### src/rtl/piso_shift_tx.sv
// Parallel-in serial-out transmitter: valid/ready word intake, one bit per clock
// on sout with a framing strobe, a done pulse after each word and an optional idle gap.
module piso_shift_tx #(
  parameter int WIDTH     = 4,
  parameter bit MSB_FIRST = 1'b1,
  parameter int GAP       = 1
) (
  input  logic             clk,
  input  logic             rst,
  input  logic [WIDTH-1:0] din,
  input  logic             din_valid,
  output logic             din_ready,
  output logic             sout,
  output logic             sframe,
  output logic             busy,
  output logic             done
);

  localparam int CW     = (WIDTH > 1) ? $clog2(WIDTH) : 1;
  localparam int GW     = (GAP > 0) ? $clog2(GAP + 1) : 1;
  localparam bit NO_GAP = (GAP == 0);

  typedef enum logic [1:0] {
    S_IDLE  = 2'd0,
    S_SHIFT = 2'd1,
    S_GAP   = 2'd2
  } state_t;

  state_t           r_state;
  state_t           w_state_next;
  logic [WIDTH-1:0] r_shift;
  logic [WIDTH-1:0] w_shift_next;
  logic [CW-1:0]    r_bitcnt;
  logic [CW-1:0]    w_bitcnt_next;
  logic [GW-1:0]    r_gapcnt;
  logic [GW-1:0]    w_gapcnt_next;
  logic             r_done;

  logic             w_head;
  logic [WIDTH-1:0] w_shifted;
  logic             w_last;
  logic             w_accept;

  // The head bit is the one on the wire; shifting moves the next bit into it.
  generate
    if (MSB_FIRST) begin : g_msb
      assign w_head    = r_shift[WIDTH-1];
      assign w_shifted = {r_shift[WIDTH-2:0], 1'b0};
    end else begin : g_lsb
      assign w_head    = r_shift[0];
      assign w_shifted = {1'b0, r_shift[WIDTH-1:1]};
    end
  endgenerate

  assign w_last    = (r_state == S_SHIFT) && (r_bitcnt == '0);
  assign din_ready = (r_state == S_IDLE) || (w_last && NO_GAP);
  assign w_accept  = din_valid && din_ready;

  always_comb begin
    w_state_next  = r_state;
    w_shift_next  = r_shift;
    w_bitcnt_next = r_bitcnt;
    w_gapcnt_next = r_gapcnt;
    unique case (r_state)
      S_IDLE: begin
        if (w_accept) begin
          w_state_next  = S_SHIFT;
          w_shift_next  = din;
          w_bitcnt_next = CW'(WIDTH - 1);
        end
      end
      S_SHIFT: begin
        if (r_bitcnt != '0) begin
          w_shift_next  = w_shifted;
          w_bitcnt_next = r_bitcnt - CW'(1);
        end else if (!NO_GAP) begin
          w_state_next  = S_GAP;
          w_shift_next  = w_shifted;
          w_gapcnt_next = GW'(GAP);
        end else if (w_accept) begin
          // Back-to-back: the next word's first bit follows the last bit directly.
          w_shift_next  = din;
          w_bitcnt_next = CW'(WIDTH - 1);
        end else begin
          w_state_next  = S_IDLE;
          w_shift_next  = w_shifted;
        end
      end
      S_GAP: begin
        if (r_gapcnt <= GW'(1)) begin
          w_state_next  = S_IDLE;
          w_gapcnt_next = '0;
        end else begin
          w_gapcnt_next = r_gapcnt - GW'(1);
        end
      end
      default: begin
        w_state_next = S_IDLE;
      end
    endcase
  end

  always_ff @(posedge clk or posedge rst) begin
    if (rst) begin
      r_state  <= S_IDLE;
      r_shift  <= '0;
      r_bitcnt <= '0;
      r_gapcnt <= '0;
      r_done   <= 1'b0;
    end else begin
      r_state  <= w_state_next;
      r_shift  <= w_shift_next;
      r_bitcnt <= w_bitcnt_next;
      r_gapcnt <= w_gapcnt_next;
      r_done   <= w_last;
    end
  end

  assign sframe = (r_state == S_SHIFT);
  assign sout   = sframe && w_head;
  assign busy   = (r_state != S_IDLE);
  assign done   = r_done;

endmodule

### config.mk
export PLATFORM = ihp-sg13g2
export DESIGN_NAME = piso_shift_tx
export DESIGN_NICKNAME = d
export VERILOG_FILES = /design/src/rtl/piso_shift_tx.sv
export SDC_FILE = /design/constraint.sdc
export NUM_CORES = 1
export LEC_CHECK = 0
export ABC_AREA = 1
export CORE_AREA = 20 20 83 86
export DETAILED_ROUTE_END_ITERATION = 10
export DIE_AREA = 0 0 103 106
export DONT_BUFFER_PORTS = 1
export GPL_ROUTABILITY_DRIVEN = 1
export PLACE_DENSITY = 0.37
export SETUP_SLACK_MARGIN = 0.4
export SYNTH_ARGS = -nofsm -noshare
export SYNTH_HDL_FRONTEND = slang
export SYNTH_SLANG_ARGS = --single-unit
### constraint.sdc
create_clock -name clk -period 0.8 [get_ports clk]
set_input_delay 0.08 -clock clk [delete_from_list [all_inputs] [get_ports clk]]
set_output_delay 0.08 -clock clk [all_outputs]
set_load 0.02 [all_outputs]
==> results of run 1 <==
power by group through the flow:
stage	clock (mW)	sequential (mW)	combinational (mW)
global route	0.200	1.04	0.848
floorplan	0	1.02	0.439
CTS	0.186	1.03	0.734
detailed placement	0	1.05	0.585
finish	0.178	1.03	0.763
global placement	0	1.05	0.599
state kept, by name, indices dropped and copies added, names as in the netlist:
name and count:
r_shift 4, r_bitcnt 2, r_state 2, done 1
through the flow:
step	area, µm²	cells	hold slack [ps]
2_1_floorplan	778	50	190
3_3_place_gp	816	55	195
4_1_cts	909	63	21.1
5_1_grt	931	65	27.0
6_report	931	65	25.0
3_5_place_dp	816	55	199
worst paths after layout:
check / end / slack, ps
max: din_ready / 80
min: r_shift[0]$_DFFE_PP0P_ / 30
max reg2reg: r_bitcnt[1]$_DFFE_PP0P_ / 90
min reg2reg: r_state[1]$_DFFE_PP0P_ / 290
max in group asynchronous: r_shift[3]$_DFFE_PP0P_ / 530
min in group asynchronous: r_shift[0]$_DFFE_PP0P_ / 60
worst max-delay path: cells and delay by family, from the launching register on:
| kind | cells | cell delay (ps) |
|---|---|---|
| flops | 1 | 200 |
| simple gates | 1 | 100 |
| buf+inv | 2 | 170 |
metal layers:
layer | track usage (%) | vias up | wire length [µm]
Metal1 | - | 191 | -
Metal3 | 3.26 | 2 | 665
Metal2 | 5.66 | 158 | 809
Metal4 | 0 | 0 | 3
Metal5 | 0 | - | 0
what timing repair did:
item,4_1_cts,5_1_grt
setup endpoints to repair,14,14
pin swaps,3,0
setup buffers,4,2
gates cloned,0,0
gates resized for setup,7,3
layout by cell type, fill, tap and decap left out, drive strengths merged:
cell,count
nand2,24
buf,14
dfrbpq,9
inv,7
nand3,3
o21ai,2
nor3,2
nor2,2
a22oi,1
nor2b,1
cells by family (layout without fill, tap and decap cells):
logic type,Yosys count,after routing,share of synthesized area [%]
AO/OA/AOI/OAI,3,3,3.79
AND/OR/NAND/NOR,32,32,33.7
flip-flops,9,9,57.6
buffers and inverters,6,21,4.98
final cells by class:
cell class / count / share of cell area (%)
multi-input combinational: 35 / 31.6
inverter: 6 / 4.87
clock inverter: 1 / 0.585
timing repair buffer: 11 / 12.1
clock buffer: 3 / 2.92
sequential: 9 / 48.0
==> results_dict.tcl, run 1 <==
set metrics [dict create \
    synth_commonest_cells "22 x nand2_1, 9 x dfrbpq_1, 5 x inv_1, 3 x nand3_1" \
    num-nets-final 73 \
    endpoint_kind "output port" \
    clockPowerShare_pct 9.1 \
    cts_tree "built" \
    period_share_pct 90.0 \
    cts-root-buf "buf_2" \
    dr_total_vias 351 \
    drt_iter0_markers 17 \
    worst-r2r-cell-count 7 \
    initial_utilization_pct 20.3 \
    post-place-ws_ps 92.2 \
    drive_above_1_share_pct 32.3 \
    rsz0062_at_grt "true" \
    multi_input_area_um2 294 \
    dr.pass1.iters 4 \
    seqCellArea_um2 446 \
    intPower_mw 1.34 \
    drc 0 \
    portBuffers 0 \
    p_leak_nw 180 \
    grt_max_degree 9 \
    crit_start "r_state[1]$_DFFE_PP0P_" \
    netlist_top_cells_area "dfrbpq_1 58%, nand2_1 21%, inv_1 3.6%" \
    min_from "din[0]" \
    fmax_ghz 1.39 \
    cp_max_fo 3 \
    fin_util_pct 24.7 \
    nFillCells 271 \
    cts_buffer_depth 2 \
    die-area_um2 10900 \
    hp-class "input port to flop" \
    ctsHoldBuffers 0 \
    power_mw 1.97 \
    path_cells "buf_1, nor2_2, buf_8" \
    track_usage_pct 2.14 \
    setup_ws_ps 80.3 \
    fp.dieH_um 106 \
    clock_latency_ps 160 \
    yosysTopAreaCellShare_pct 57.6 \
    syn_area_um2 766 \
    crit_type "flop to output port" \
    synth_fp_nets 57 \
    vdd_drop_max_mv 6.56 \
    slew_violations 0 \
    sw_frac_of_total_pct 32.2 \
    worstMarginPinSlew_ps 127 \
    ys_seq_elements 9 \
    yosys_most_used_dff "dfrbpq_1" \
    synthCells 50 \
    clock_sinks 9 \
    synth_warnings 1 \
    r2r_start "r_state[1]$_DFFE_PP0P_" \
    core_um2 3770 \
    yosysSeqAreaShare_pct 57.6 \
    gp_congestion 0.493 \
    switchingPower_mw 0.636 \
    finalWirelength_um 1480 \
    synth.most_common_cell "nand2_1" \
    period_needed_ps 720 \
    cts.reportedPaths.clkPinSlew_ps 60 \
    finClkSkew_ps 6.05 \
    pwr-share-seq_pct 52.2 \
    antenna_left 0 \
    grt_pass1_vias 346 \
    ys_types 12 \
    min_path_cells 2 \
    slowest_delay_ps 200 \
    max_cap_viol_count 0 \
    tap_cells 0 \
    outcome "finished clean" \
    critPathSlowestCell "dfrbpq_2" \
    antennaDiodeCount 0 \
    synth_top_area_cell "dfrbpq_1" \
    synthToLayoutAreaGrowth_pct 21.6 \
    syn_area_per_cell_um2 15.3 \
    final-setup-viol-count 0 \
    row_count 16 \
    combPwrFrac_pct 38.7 \
    wl_per_cell_um 22.7 \
    power.density_nw_per_um2 2120 \
    cp.required_ps 720 \
    hold_violations 0 \
    setup-tns-final_ps 0 \
    numCtsBuffers 3 \
    h-tree-depth 1 \
    antenna_found_initial 0 \
    critical_path.startpoint_type "flop" \
    vias_per_cell 5.40 \
    drv_fanout 0 \
    ioPinCount 12 \
    fp.dieW_um 103 \
    grt_overflow 0 \
    place_hpwl_um 1120 \
    slew_headroom_pct 94.9 \
    grt_first_pass_wirelength_um 2330 \
    cp_data_arrival_time_ps 640 \
]
No activity file was read; power rests on OpenSTA's default activity.
==> inputs of run 2 (changes only) <==
--- a/config.mk
+++ b/config.mk
@@ -7,11 +7,12 @@
 export LEC_CHECK = 0
 export ABC_AREA = 1
 export CORE_AREA = 20 20 83 86
+export CTS_CLUSTER_DIAMETER = 60
 export DETAILED_ROUTE_END_ITERATION = 10
 export DIE_AREA = 0 0 103 106
 export DONT_BUFFER_PORTS = 1
 export GPL_ROUTABILITY_DRIVEN = 1
-export PLACE_DENSITY = 0.37
+export PLACE_DENSITY = 0.3
 export SETUP_SLACK_MARGIN = 0.4
 export SYNTH_ARGS = -nofsm -noshare
 export SYNTH_HDL_FRONTEND = slang
==> constraint.sdc (replaced) <==
create_clock -name clk -period 0.9 [get_ports clk]
set_input_delay 0.09 -clock clk [delete_from_list [all_inputs] [get_ports clk]]
set_output_delay 0.09 -clock clk [all_outputs]
set_load 0.02 [all_outputs]
==> run 2 against run 1 <==
Compared with the run above: die area stayed put; worst setup slack improved by 90 ps; routed wire length grew 10%; count of clock-buffer cells in the layout stayed put; clock power decreased by 8%; hold slack better by 7.1 ps; non-clock buffer count up 2; largest power group unchanged.
==> results_dict.tcl, run 2 (synthesis gave the netlist of run 1 again) <==
set metrics [dict create \
    worst-r2r-cell-count 7 \
    dr.pass1.iters 2 \
    post-place-ws_ps 190 \
    r2r_start "r_state[1]$_DFFE_PP0P_" \
    hold_violations 0 \
    place_hpwl_um 1250 \
    fp.dieW_um 103 \
    power.density_nw_per_um2 1900 \
    cp.required_ps 950 \
    hp-class "input port to flop" \
    cp_data_arrival_time_ps 780 \
    final_cell_mix "18 x nand2_1, 8 x buf_2, 7 x buf_1, 6 x nand2_2, 6 x dfrbpq_1" \
    setup-tns-final_ps 0 \
    cts-root-buf "buf_2" \
    ioPinCount 12 \
    slew_violations 0 \
    regMostFlops "r_shift" \
    outcome "finished clean" \
    critical_path.startpoint_type "flop" \
    portBuffers 0 \
    antenna_found_initial 0 \
    finalWirelength_um 1630 \
    fin_area_um2 967 \
    grt_pass1_vias 367 \
    top_regs "r_shift x4, r_bitcnt x2, r_state x2" \
    ctsHoldBuffers 0 \
    grt_first_pass_wirelength_um 2490 \
    drive_above_1_share_pct 37.3 \
    row_count 16 \
    rsz0062_at_grt "true" \
    crit_start "r_state[1]$_DFFE_PP0P_" \
    period_share_pct 81.1 \
    tap_cells 0 \
    fmax_ghz 1.37 \
    vias_per_cell 5.10 \
    clock_latency_ps 160 \
    crit_type "flop to flop" \
    numCtsBuffers 3 \
    antennaDiodeCount 0 \
    r2r_end "r_bitcnt[1]$_DFFE_PP0P_" \
    final-setup-viol-count 0 \
    r2r_setup_slack_ps 170 \
    slew_headroom_pct 93.1 \
    grt_max_degree 7 \
    mostFrequentLayoutCell "nand2_1" \
    die-area_um2 10900 \
    cts_tree "built" \
    grt_overflow 0 \
    dr_total_vias 342 \
    placed_area_um2 811 \
    drc 0 \
    initial_utilization_pct 20.3 \
    p_leak_nw 177 \
    largest_register_ffs 4 \
    fp.dieH_um 106 \
    core_um2 3770 \
    antenna_left 0 \
    vdd_drop_max_mv 10.3 \
    drv_fanout 0 \
    track_usage_pct 2.22 \
    h-tree-depth 1 \
    setup_ws_ps 170 \
    worstMarginPinSlew_ps 172 \
    synthToLayoutAreaGrowth_pct 26.3 \
    drt_iter0_markers 18 \
    finClkSkew_ps 7.37 \
    cts.reportedPaths.clkPinSlew_ps 60 \
    cp-endpoint "r_bitcnt[1]$_DFFE_PP0P_" \
    period_needed_ps 730 \
    num-nets-final 75 \
    wl_per_cell_um 24.3 \
    cp_max_fo 4 \
    cts_buffer_depth 2 \
    clock_sinks 9 \
    endpoint_kind "flop" \
    max_cap_viol_count 0 \
    gp_congestion 0.496 \
]
run 2: layout make-up:
class / count / area [µm²]
Clock buffer: 3 / 27.2
Clock inverter: 1 / 5.44
Fill cell: 275 / 2810
Inverter: 6 / 52.6
Multi-Input combinational cell: 35 / 316
Sequential cell: 9 / 446
Timing Repair Buffer: 13 / 120
run 2: critical path: stages (launching register included):
cell      delay (ps)
dfrbpq_2         210
inv_4             30
nand2_2           90
buf_2            110
nand2_2           60
nand2_2           50
nand2_2           30
nand2_1           40
run 2: how the worst min path moves through the flow:
stage                    from                       to  slack [ps]  depth (start not counted)
floorplan              din[0]   r_shift[0]$_DFFE_PP0P_         200                          2
global placement       din[0]   r_shift[0]$_DFFE_PP0P_         210                          2
detailed placement     din[0]   r_shift[0]$_DFFE_PP0P_         210                          2
CTS                    din[0]   r_shift[0]$_DFFE_PP0P_          30                          2
global route        din_valid  r_bitcnt[1]$_DFFE_PP0P_          30                          2
finish                 din[0]   r_shift[0]$_DFFE_PP0P_          30                          2
run 2: stage by stage:
step                utilization, %  instances  power [mW]  hold WS [ps]
floorplan                        -         50        1.30           200
global route                  25.6         67        1.95          33.4
detailed placement            21.5         54        1.46           210
finish                        25.6         67        1.84          32.1
global placement              21.5         54        1.48           211
CTS                           25.2         66        1.83          28.4
run 2: report_power, final:
group / total, mW / switching (mW) / internal [mW]
Sequential: 0.929 / 0.110 / 0.819
Clock: 0.163 / 0.0935 / 0.0698
Combinational: 0.745 / 0.418 / 0.327
run 2: metal layers:
metal | routed length, µm | track usage, % | part of all wire (%) | vias to the layer above
Metal4 | 0 | 0 | 0 | 0
Metal2 | 925 | 5.84 | 57 | 146
Metal3 | 703 | 3.39 | 43 | 0
Metal1 | - | - | - | 196
Metal5 | 0 | 0 | 0 | -
run 2: what timing repair did:
action | 4_1_cts | 5_1_grt
setup buffers | 8 | 1
pin swaps | 6 | 1
gates resized for setup | 10 | 3
setup endpoints to repair | 13 | 14
